==> src/rtl/ctrl_seq.sv <==
// ctrl_seq: multi-cycle control sequencer for the rysyCore datapath.
//
// Owns every sequencing decision of the core: load wait cycles for a
// configurable memory latency, the single bubble after a store, the flush
// slots after a taken branch or jump, and the external freeze request.
// The purely combinational decode (ALU op, immediates, compare op) stays
// in ctrl.
//
// Parameters:
//   LOAD_LAT     cycles from load address issue to valid read data (1..8)
//   FLUSH_SLOTS  NOPs injected after a taken redirect (0..4)
//
// Ports:
//   clk        core clock, rising edge
//   rst        asynchronous, active-low reset
//   opcode     opcode of the instruction currently in execute
//   b          branch compare result, 1 = taken
//   ext_stall  freeze request from the memory/debug side
//   pc_sel     00 = ALU target, 01 = PC+4, 10 = hold
//   mem_sel    0 = PC fetch address, 1 = ALU data address
//   inst_sel   00 = fetched word, 01 = NOP, 10 = held instruction
//   reg_wr_en  gate ANDed with ctrl.reg_wr
//   busy       high whenever the sequencer is not in RUN
//   stall_cnt  saturating count of busy/stalled cycles
//
// Build option:
//   CTRL_SEQ_PERF_EN  when defined, stall_cnt is a live saturating counter;
//                     otherwise it is tied to zero and no flops are built.

module ctrl_seq #(
    parameter int LOAD_LAT    = 1,
    parameter int FLUSH_SLOTS = 1
) (
    input  logic        clk,
    input  logic        rst,
    input  logic [6:0]  opcode,
    input  logic        b,
    input  logic        ext_stall,
    output logic [1:0]  pc_sel,
    output logic        mem_sel,
    output logic [1:0]  inst_sel,
    output logic        reg_wr_en,
    output logic        busy,
    output logic [15:0] stall_cnt
);

    localparam logic [6:0] OP_LOAD   = 7'b0000011;
    localparam logic [6:0] OP_STORE  = 7'b0100011;
    localparam logic [6:0] OP_BRANCH = 7'b1100011;
    localparam logic [6:0] OP_JAL    = 7'b1101111;
    localparam logic [6:0] OP_JALR   = 7'b1100111;

    localparam logic [1:0] PC_ALU  = 2'b00;
    localparam logic [1:0] PC_INC  = 2'b01;
    localparam logic [1:0] PC_HOLD = 2'b10;

    localparam logic [1:0] INST_FETCH = 2'b00;
    localparam logic [1:0] INST_NOP   = 2'b01;
    localparam logic [1:0] INST_HOLD  = 2'b10;

    localparam logic [2:0] LOAD_CNT  = 3'(LOAD_LAT - 1);
    localparam logic [2:0] FLUSH_CNT = 3'(FLUSH_SLOTS);

    typedef enum logic [1:0] {
        RUN,
        LD_WAIT,
        LD_WB,
        FLUSH
    } state_t;

    state_t     state, state_nxt;
    logic [2:0] cnt, cnt_nxt;

    // Decremented count, clamped so the shared counter can never wrap.
    logic [2:0] cnt_dec;
    assign cnt_dec = (cnt == 3'd0) ? 3'd0 : cnt - 3'd1;

    // State register and shared down counter.
    always_ff @(posedge clk or negedge rst) begin
        if (!rst) begin
            state <= RUN;
            cnt   <= 3'd0;
        end else begin
            state <= state_nxt;
            cnt   <= cnt_nxt;
        end
    end

    // Next-state and output decode. The stall override comes after the
    // per-state decode so it wins, but leaves mem_sel as the state chose it.
    // The reset override comes last so outputs react to rst without a clock.
    always_comb begin
        state_nxt = state;
        cnt_nxt   = cnt;
        pc_sel    = PC_INC;
        mem_sel   = 1'b0;
        inst_sel  = INST_FETCH;
        reg_wr_en = 1'b1;

        case (state)
            RUN: begin
                case (opcode)
                    OP_LOAD: begin
                        mem_sel   = 1'b1;
                        pc_sel    = PC_HOLD;
                        inst_sel  = INST_HOLD;
                        reg_wr_en = 1'b0;
                        cnt_nxt   = LOAD_CNT;
                        state_nxt = (LOAD_LAT == 1) ? LD_WB : LD_WAIT;
                    end
                    OP_STORE: begin
                        mem_sel   = 1'b1;
                        reg_wr_en = 1'b0;
                        cnt_nxt   = 3'd1;
                        state_nxt = FLUSH;
                    end
                    OP_JAL, OP_JALR: begin
                        pc_sel    = PC_ALU;
                        cnt_nxt   = FLUSH_CNT;
                        state_nxt = (FLUSH_SLOTS == 0) ? RUN : FLUSH;
                    end
                    OP_BRANCH: begin
                        if (b) begin
                            pc_sel    = PC_ALU;
                            cnt_nxt   = FLUSH_CNT;
                            state_nxt = (FLUSH_SLOTS == 0) ? RUN : FLUSH;
                        end
                    end
                    default: begin
                    end
                endcase
            end
            LD_WAIT: begin
                mem_sel   = 1'b1;
                pc_sel    = PC_HOLD;
                inst_sel  = INST_HOLD;
                reg_wr_en = 1'b0;
                cnt_nxt   = cnt_dec;
                if (cnt <= 3'd1) begin
                    state_nxt = LD_WB;
                end
            end
            LD_WB: begin
                inst_sel  = INST_HOLD;
                state_nxt = RUN;
            end
            FLUSH: begin
                inst_sel  = INST_NOP;
                reg_wr_en = 1'b0;
                cnt_nxt   = cnt_dec;
                if (cnt <= 3'd1) begin
                    state_nxt = RUN;
                end
            end
            default: begin
                state_nxt = RUN;
            end
        endcase

        if (ext_stall) begin
            state_nxt = state;
            cnt_nxt   = cnt;
            pc_sel    = PC_HOLD;
            inst_sel  = INST_HOLD;
            reg_wr_en = 1'b0;
        end

        if (!rst) begin
            pc_sel    = PC_HOLD;
            mem_sel   = 1'b0;
            inst_sel  = INST_NOP;
            reg_wr_en = 1'b0;
        end
    end

    assign busy = (state != RUN);

`ifdef CTRL_SEQ_PERF_EN
    // Performance counter: counts every busy or frozen cycle, sticks at
    // all-ones instead of wrapping, cleared only by reset.
    always_ff @(posedge clk or negedge rst) begin
        if (!rst) begin
            stall_cnt <= 16'h0000;
        end else if ((busy || ext_stall) && (stall_cnt != 16'hFFFF)) begin
            stall_cnt <= stall_cnt + 16'h0001;
        end
    end
`else
    assign stall_cnt = 16'h0000;
`endif

endmodule

==> config.mk <==
export PLATFORM = ihp-sg13g2
export DESIGN_NAME = ctrl_seq
export DESIGN_NICKNAME = d
export VERILOG_FILES = /design/src/rtl/ctrl_seq.sv
export SDC_FILE = /design/constraint.sdc
export NUM_CORES = 1
export LEC_CHECK = 0
export BUFFER_PORTS_ARGS = -buffer_cell sg13g2_buf_2
export CELL_PAD_IN_SITES_DETAIL_PLACEMENT = 1
export CELL_PAD_IN_SITES_GLOBAL_PLACEMENT = 2
export CORE_AREA = 35 35 98 101
export DETAILED_ROUTE_END_ITERATION = 8
export DIE_AREA = 0 0 133 136
export PLACE_DENSITY_LB_ADDON = 0.1
export SLEW_MARGIN = 20
export SYNTH_ARGS = -nofsm -noshare
export SYNTH_HDL_FRONTEND = slang
export SYNTH_SLANG_ARGS = --single-unit
==> constraint.sdc <==
create_clock -name clk -period 1.4 [get_ports clk]
set_input_delay 0.07 -clock clk [delete_from_list [all_inputs] [get_ports clk]]
set_output_delay 0.07 -clock clk [all_outputs]
set_load 0.03 [all_outputs]
==> flow_summary.json, run 1 <==
{
  "cts_max_level": 1,
  "crit_type": "primary input to output pin",
  "syn_area_um2": 945,
  "yosys_warnings": 1,
  "io_buffer_count": 17,
  "ys_seq_area_share_pct": 25.9,
  "slew_headroom_pct": 89.9,
  "drv_fanout": 0,
  "initial_core_util_pct": 24.9,
  "dp.cells": 98,
  "cts_tree": "built",
  "wl_per_cell_um": 31.5,
  "rsz0062_at_grt": "no",
  "worst_hold_path_type": "primary input to asynchronous set/reset pin",
  "place_hpwl_um": 2800,
  "fin_crit_ns": 1.01,
  "min_period_over_period_pct": 72.4,
  "post_cts_resized": 0,
  "yosysUniqueCellTypes": 25,
  "total_power_uw": 505,
  "stdcell_count": 102,
  "cp.arrival_ns": 0.94,
  "synth_seq_cells": 5,
  "numCtsBuffers": 3,
  "cts.clk_slew.worst_paths_ns": 0.04,
  "ctsHoldBuffers": 0,
  "cpPeakStageDelay_ns": 0.25,
  "crit_slowest_cell": "nand3b_1",
  "avgSynthCellArea_um2": 11.5,
  "clockBufferDepth": 2,
  "grt_max_degree": 9,
  "yosys.area.top_type": "dfrbpq_1",
  "wl_um": 3210,
  "cp-end-kind": "output pin",
  "synthTopCellsByArea": "dfrbpq_1, buf_1, o21ai_1",
  "slew_violations": 0,
  "layout.nets": 114,
  "synth_top_area_share_pct": 25.9,
  "final_common_cell": "buf_2",
  "setup_viol": 0,
  "dieArea_um2": 18100,
  "fmax_mhz": 987,
  "globalplace.congestion": 0.501,
  "worstSkewPairLatency_ns": 0.14,
  "drcViolationCount": 0,
  "pin_count": 34,
  "power_density_nw_per_um2": 450,
  "crit_path_max_fanout": 5,
  "tightest_slew_ns": 0.254,
  "skew_ns": 0.00256,
  "path_cells": "buf_2 > nand3b_1 > nor4_2 > nor2_1 > a21oi_1 > buf_2",
  "diodes": 0,
  "clockRootBuffer": "buf_2",
  "grt.total_usage_pct": 2.40,
  "vias_per_cell": 5.46,
  "die_w_um": 133,
  "start_kind": "primary input",
  "rows": 16,
  "n_fill_cell": 308,
  "grt_pass1_vias": 607,
  "drtIter0Drc": 14,
  "ant_nets": 0,
  "hold_viol_final": 0,
  "max_cap_violations": 0,
  "required_ns": 1.33,
  "grt_pass1_wl_um": 4540,
  "taps": 0,
  "grt_antenna_before_repair": 0,
  "crit_path_frequent_cell": "buf_2",
  "firstDrtPassIters": 4,
  "fin_setup_tns_ns": 0,
  "ir_worst_vdd_uv": 1340,
  "syn_inst": 82,
  "p_leak_uw": 0.159,
  "outcome": "completed",
  "cts_setup_buffers": 0,
  "core_um2": 3800,
  "vias": 557,
  "cts.sinks": 5,
  "area_delta_synth_final_pct": 18.8,
  "drive_gt1_share_pct": 21.6,
  "grt_overflow_total": 0,
  "fp.dieH_um": 136,
  "layout_common_cells": "buf_2, tielo, o21ai_1"
}
==> critical path, delay by kind of cell <==
family	cells	cell delay, ns
simple gates	3	0.60
buf+inv	2	0.19
compound gates	1	0.09
==> sequential cells by signal (all words and copies together) (netlist names) <==
name / flops
cnt: 3
state: 2
==> routing by layer <==
metal	GRT usage (%)	vias up	wire, um
Metal2	5.27	259	1570
Metal4	0	0	10
Metal5	0	-	0
Metal3	4.42	2	1630
Metal1	-	296	-
==> worst paths after layout <==
| path | from | slack (ns) | cells past startpoint | endpoint |
|---|---|---|---|---|
| worst max-delay path | opcode[4] | 0.39 | 6 | inst_sel[1] |
| worst min-delay path | rst | 0.18 | 1 | cnt[1] |
| worst max register to register | state[1] | 0.42 | 5 | cnt[0] |
| worst min register to register | cnt[2] | 0.31 | 1 | cnt[2] |
| max in group asynchronous | rst | 1.20 | 1 | cnt[0] |
| min in group clk | opcode[4] | 0.19 | 4 | state[0] |
==> cells in the mapped netlist <==
cell,count
buf_1,17
o21ai_1,9
nor2_1,8
dfrbpq_1,5
a21oi_1,4
inv_1,4
nand2b_1,4
nor3_1,4
nand2_1,3
nand3_1,3
or2_1,3
a221oi_1,2
and2_1,2
mux2_1,2
nand4_1,2
a22oi_1,1
and4_1,1
buf_2,1
nand3b_1,1
nor2_2,1
nor4_1,1
nor4_2,1
or3_1,1
or4_1,1
tielo,1
==> logic make-up (layout without fill, tap and decap cells) <==
family | Yosys count | in the layout | share of synthesized area (%)
simple gates | 36 | 36 | 36.5
buf+inv | 22 | 27 | 16.3
compound gates | 16 | 16 | 16.7
flops | 5 | 5 | 25.9
mux | 2 | 2 | 3.84
other cells | 1 | 16 | 0.768
==> per-stage QoR <==
step                      utilization, %  hold WS [ns]  instance area (um2)  worst slack [ns]
after floorplan                        -         0.167                 1050             0.480
after global placement              28.7         0.300                 1090             0.340
after detailed placement            28.7         0.306                 1090             0.382
after CTS                           29.5         0.178                 1120             0.373
after global routing                29.5         0.187                 1120             0.277
final                               29.5         0.177                 1120             0.387
==> power by group <==
part	internal [uW]	switching, uW	total, uW
Sequential	232	31.0	263
Combinational	51.6	113	164
Clock	44.1	33.8	78.0
==> layout make-up <==
cell class	count	area (um2)	area share, %
clock buffer	3	27.2	2.42
clock inverter	1	5.44	0.485
inverter	4	21.8	1.94
multi-input combinational	54	539	48.0
sequential	5	245	21.8
tie	16	116	10.3
timing repair buffer	19	169	15.0
No activity file was read; power rests on OpenSTA's default activity.
==> run 2: changes to the inputs <==
--- a/config.mk
+++ b/config.mk
@@ -8,9 +8,9 @@
 export BUFFER_PORTS_ARGS = -buffer_cell sg13g2_buf_2
 export CELL_PAD_IN_SITES_DETAIL_PLACEMENT = 1
 export CELL_PAD_IN_SITES_GLOBAL_PLACEMENT = 2
-export CORE_AREA = 35 35 98 101
+export CORE_MARGIN = 35
+export CORE_UTILIZATION = 21
 export DETAILED_ROUTE_END_ITERATION = 8
-export DIE_AREA = 0 0 133 136
 export PLACE_DENSITY_LB_ADDON = 0.1
 export SLEW_MARGIN = 20
 export SYNTH_ARGS = -nofsm -noshare
==> constraint.sdc (replaced) <==
create_clock -name clk -period 0.9 [get_ports clk]
set_input_delay 0.045 -clock clk [delete_from_list [all_inputs] [get_ports clk]]
set_output_delay 0.045 -clock clk [all_outputs]
set_load 0.03 [all_outputs]
==> flow_summary.json, run 2 (synthesis gave the netlist of run 1 again) <==
{
  "outcome": "completed",
  "wl_um": 3400,
  "initial_core_util_pct": 22.0,
  "max_cap_violations": 0,
  "vias_per_cell": 5.24,
  "dieArea_um2": 18800,
  "drv_fanout": 0,
  "power_density_nw_per_um2": 658,
  "crit_path_max_fanout": 4,
  "tightest_slew_ns": 0.201,
  "grt_max_degree": 9,
  "slew_headroom_pct": 92.0,
  "taps": 0,
  "drtIter0Drc": 16,
  "critPathBufInv": 2,
  "core_um2": 4290,
  "cts.clk_slew.worst_paths_ns": 0.05,
  "ant_nets": 0,
  "critPathTopFamily": "flip-flops",
  "grt_pass1_vias": 672,
  "drcViolationCount": 0,
  "hold_viol_final": 0,
  "cts.sinks": 5,
  "cp.arrival_ns": 0.93,
  "crit_slowest_cell": "dfrbpq_2",
  "final_common_cell": "buf_2",
  "io_buffer_count": 17,
  "wl_per_cell_um": 28.3,
  "die_w_um": 137,
  "min_period_over_period_pct": 100,
  "setup_viol": 0,
  "rows": 17,
  "grt_antenna_before_repair": 0,
  "reg_top3": "cnt (3), state (2)",
  "path_cells": "inv_2 > and4_1 > a221oi_1 > buf_1 > o21ai_1 > nand4_1",
  "crit_type": "flop to flop",
  "clockBufferDepth": 2,
  "worst_hold_path_type": "primary input to asynchronous set/reset pin",
  "required_ns": 0.93,
  "fin_crit_ns": 0.900,
  "skew_ns": 0.0106,
  "vias": 629,
  "drive_gt1_share_pct": 27.5,
  "rsz0062_at_grt": "yes",
  "globalplace.congestion": 0.509,
  "cp-end-kind": "flop",
  "grt.total_usage_pct": 2.43,
  "post-place-ws_ns": 0.00898,
  "cts_max_level": 1,
  "worstSkewPairLatency_ns": 0.15,
  "largest_reg_flops": 3,
  "fmax_mhz": 1110,
  "post-route-worst-setup-slack_ns": 0.0000315,
  "p_leak_uw": 0.180,
  "grt_overflow_total": 0,
  "diodes": 0,
  "cpPeakStageDelay_ns": 0.22,
  "clockRootBuffer": "buf_2",
  "regMostFlops": "cnt",
  "numCtsBuffers": 3,
  "slew_violations": 0,
  "total_power_uw": 876,
  "place_hpwl_um": 2920,
  "start_kind": "flop",
  "firstDrtPassIters": 4,
  "layout_common_cells": "buf_2, tielo, buf_1",
  "layout.nets": 132,
  "area_delta_synth_final_pct": 40.9,
  "pin_count": 34,
  "ir_worst_vdd_uv": 2130,
  "grt_pass1_wl_um": 4880,
  "cts_tree": "built",
  "fp.dieH_um": 137
}
## run 2: power breakdown
part	switching, uW	total, uW	internal, uW
logic	204	341	137
clock network	65.1	134	68.9
registers	39.1	401	362
total	308	876	568
## run 2: worst reg2reg max path, delay by kind of cell, from the launching register on
family	cells	stage delay, ns
DFF	1	0.22
and+or+nand+nor	2	0.22
AOI/OAI and AO/OA	2	0.19
buffers and inverters	2	0.15
## run 2: path summary, 6_finish.rpt
| path | endpoint | slack (ns) | start | depth (start not counted) |
|---|---|---|---|---|
| hold / removal | cnt[1] | 0.14 | rst | 1 |
| max in group asynchronous | cnt[2] | 0.73 | rst | 1 |
| hold reg to reg | cnt[2] | 0.30 | cnt[2] | 1 |
| setup / recovery | cnt[1] | 0.00003 | state[1] | 6 |
| min in group clk | state[0] | 0.15 | opcode[4] | 4 |
| setup reg to reg | cnt[1] | 0.00003 | state[1] | 6 |
## run 2: per-stage QoR
stage / util [%] / setup TNS (ns) / area, um2 / hold slack [ns] / cells
final: 31.1 / 0 / 1330 / 0.142 / 120
after detailed placement: 28.4 / 0 / 1220 / 0.293 / 114
after CTS: 30.3 / 0 / 1300 / 0.139 / 119
after global placement: 28.4 / 0 / 1220 / 0.293 / 114
after floorplan: - / 0 / 1060 / 0.142 / 97
after global routing: 31.1 / -0.201 / 1330 / 0.145 / 120
## run 2: routing by layer
layer | global-route usage (%) | up-vias | wire length, um
Metal4 | 0 | 0 | 45
Metal5 | 0 | - | 0
Metal3 | 3.82 | 12 | 1550
Metal1 | - | 334 | -
Metal2 | 6.16 | 283 | 1810
## run 2: what timing repair did
action,CTS,global route
hold buffers,0,0
pin swaps,2,4
setup buffers,1,2
cloned,0,0
gates resized for setup,8,4
setup endpoints to repair,3,6
## run 2: cell type report
type | count | area, um2
tie cells | 16 | 116
fillers | 337 | 2960
multi-input cells | 54 | 553
clock buffers | 3 | 27.2
inverters | 4 | 25.4
repair buffers | 37 | 356
flip-flops and latches | 5 | 249
clock inverters | 1 | 5.44
==> run 3: changes to the inputs <==
--- a/config.mk
+++ b/config.mk
@@ -9,7 +9,7 @@
 export CELL_PAD_IN_SITES_DETAIL_PLACEMENT = 1
 export CELL_PAD_IN_SITES_GLOBAL_PLACEMENT = 2
 export CORE_MARGIN = 35
-export CORE_UTILIZATION = 21
+export CORE_UTILIZATION = 24
 export DETAILED_ROUTE_END_ITERATION = 8
 export PLACE_DENSITY_LB_ADDON = 0.1
 export SLEW_MARGIN = 20
==> constraint.sdc (replaced) <==
create_clock -name clk -period 1 [get_ports clk]
set_input_delay 0.05 -clock clk [delete_from_list [all_inputs] [get_ports clk]]
set_output_delay 0.05 -clock clk [all_outputs]
set_load 0.03 [all_outputs]
==> flow_summary.json, run 3 (synthesis gave the netlist of run 1 again) <==
{
  "outcome": "completed",
  "regMostFlops": "cnt",
  "fp.dieH_um": 133,
  "cts.clk_slew.worst_paths_ns": 0.04,
  "start_kind": "flop",
  "dieArea_um2": 17600,
  "cts_max_level": 1,
  "min_period_over_period_pct": 93.1,
  "grt_pass1_wl_um": 4420,
  "largest_reg_flops": 3,
  "hold_viol_final": 0,
  "slew_violations": 0,
  "cts_tree": "built",
  "grt_max_degree": 9,
  "cts_setup_buffers": 0,
  "post-route-worst-setup-slack_ns": 0.0691,
  "total_power_uw": 714,
  "post-place-ws_ns": 0.0381,
  "place_hpwl_um": 2750,
  "fin_crit_ns": 0.931,
  "n_fill_cell": 289,
  "wl_um": 3140,
  "p_leak_uw": 0.139,
  "ff_latch_area_um2": 247,
  "worstRegToRegCells": 5,
  "dpl_cell_area_um2": 1130,
  "hold_end": "state[0]",
  "initial_core_util_pct": 26.7,
  "numCtsBuffers": 3,
  "slew_headroom_pct": 90.8,
  "cp.arrival_ns": 0.88,
  "skew_ns": 0.00268,
  "grt_antenna_before_repair": 0,
  "power_density_nw_per_um2": 614,
  "die_w_um": 133,
  "cts.sinks": 5,
  "grt_overflow_total": 0,
  "whs_path_depth": 4,
  "fmax_mhz": 1070,
  "drcViolationCount": 0,
  "worst_hold_path_type": "primary input to flop",
  "vias_per_cell": 5.35,
  "grt.total_usage_pct": 2.36,
  "crit_path_max_fanout": 5,
  "area_delta_synth_final_pct": 22.8,
  "layout.nets": 119,
  "pin_count": 34,
  "final_common_cell": "buf_2",
  "drv_fanout": 0,
  "core_um2": 3540,
  "regToRegSetupSlack_ns": 0.10,
  "rsz0062_at_grt": "yes",
  "globalplace.congestion": 0.506,
  "wl_per_cell_um": 29.4,
  "drtIter0Drc": 11,
  "multi_input_area_um2": 539,
  "grt_pass1_vias": 635,
  "io_buffer_count": 17,
  "tightest_slew_ns": 0.229,
  "cp-end-kind": "output pin",
  "reg_top3": "cnt (3), state (2)",
  "r2r_end": "cnt[0]",
  "clockBufferDepth": 2,
  "clockRootBuffer": "buf_2",
  "max_cap_violations": 0,
  "ir_worst_vdd_uv": 2660,
  "vias": 572,
  "drive_gt1_share_pct": 21.5,
  "setup_viol": 0,
  "required_ns": 0.95,
  "diodes": 0,
  "hp-start": "opcode[4]",
  "r2r-start": "state[1]",
  "ant_nets": 0,
  "firstDrtPassIters": 4,
  "worstSkewPairLatency_ns": 0.14,
  "design_area_um2": 1160,
  "fin_util_pct": 32.8,
  "layout_common_cells": "buf_2, tielo, o21ai_1",
  "crit_type": "flop to output pin",
  "rows": 15,
  "taps": 0
}
## run 3: metal layers
| metal | track usage (%) | up-vias | wire (um) |
|---|---|---|---|
| Metal4 | 0 | 0 | 7 |
| Metal5 | 0 | - | 0 |
| Metal2 | 4.96 | 262 | 1470 |
| Metal3 | 4.51 | 2 | 1660 |
| Metal1 | - | 308 | - |
## run 3: final cells by class
cell class,count,area share (%)
Multi-Input combinational cell,54,46.4
Tie cell,16,10.0
Inverter,4,1.87
Clock inverter,1,0.469
Clock buffer,3,2.34
Sequential cell,5,21.2
Timing Repair Buffer,24,17.7
## run 3: critical path, cell delays in order (launching register included)
cell and delay [ns]:
dfrbpq_2 0.21, buf_1 0.09, buf_1 0.10, nand2_1 0.06, o21ai_1 0.12, a21oi_1 0.05
buf_2 0.12
## run 3: where the power goes
part | total (uW) | switching, uW | internal (uW)
combinational | 236 | 156 | 79.2
sequential | 368 | 42.7 | 325
clock | 110 | 47.8 | 61.7
total | 714 | 247 | 466
## run 3: repair_timing
| item | CTS | global route |
|---|---|---|
| resized for setup | 0 | 1 |
| hold buffers | 0 | 0 |
| endpoints found under the setup margin | 0 | 4 |
## run 3: through the flow
stage	hold slack, ns	TNS, ns	instances
after floorplan	0.147	0	97
after global placement	0.302	0	103
after detailed placement	0.305	0	103
after CTS	0.156	0	107
after global routing	0.166	-0.00405	107
final	0.155	0	107
## run 3: worst max-delay path by stage
stage                    from           to  slack [ns]  cells after the start
finish               state[1]  inst_sel[1]        0.07                      6
global route        opcode[4]      mem_sel      -0.004                      6
CTS                  state[1]  inst_sel[1]        0.02                      6
detailed placement  opcode[4]       cnt[0]        0.04                      6
global placement    opcode[4]       cnt[0]        0.03                      6
floorplan            state[0]       cnt[2]        0.08                      6
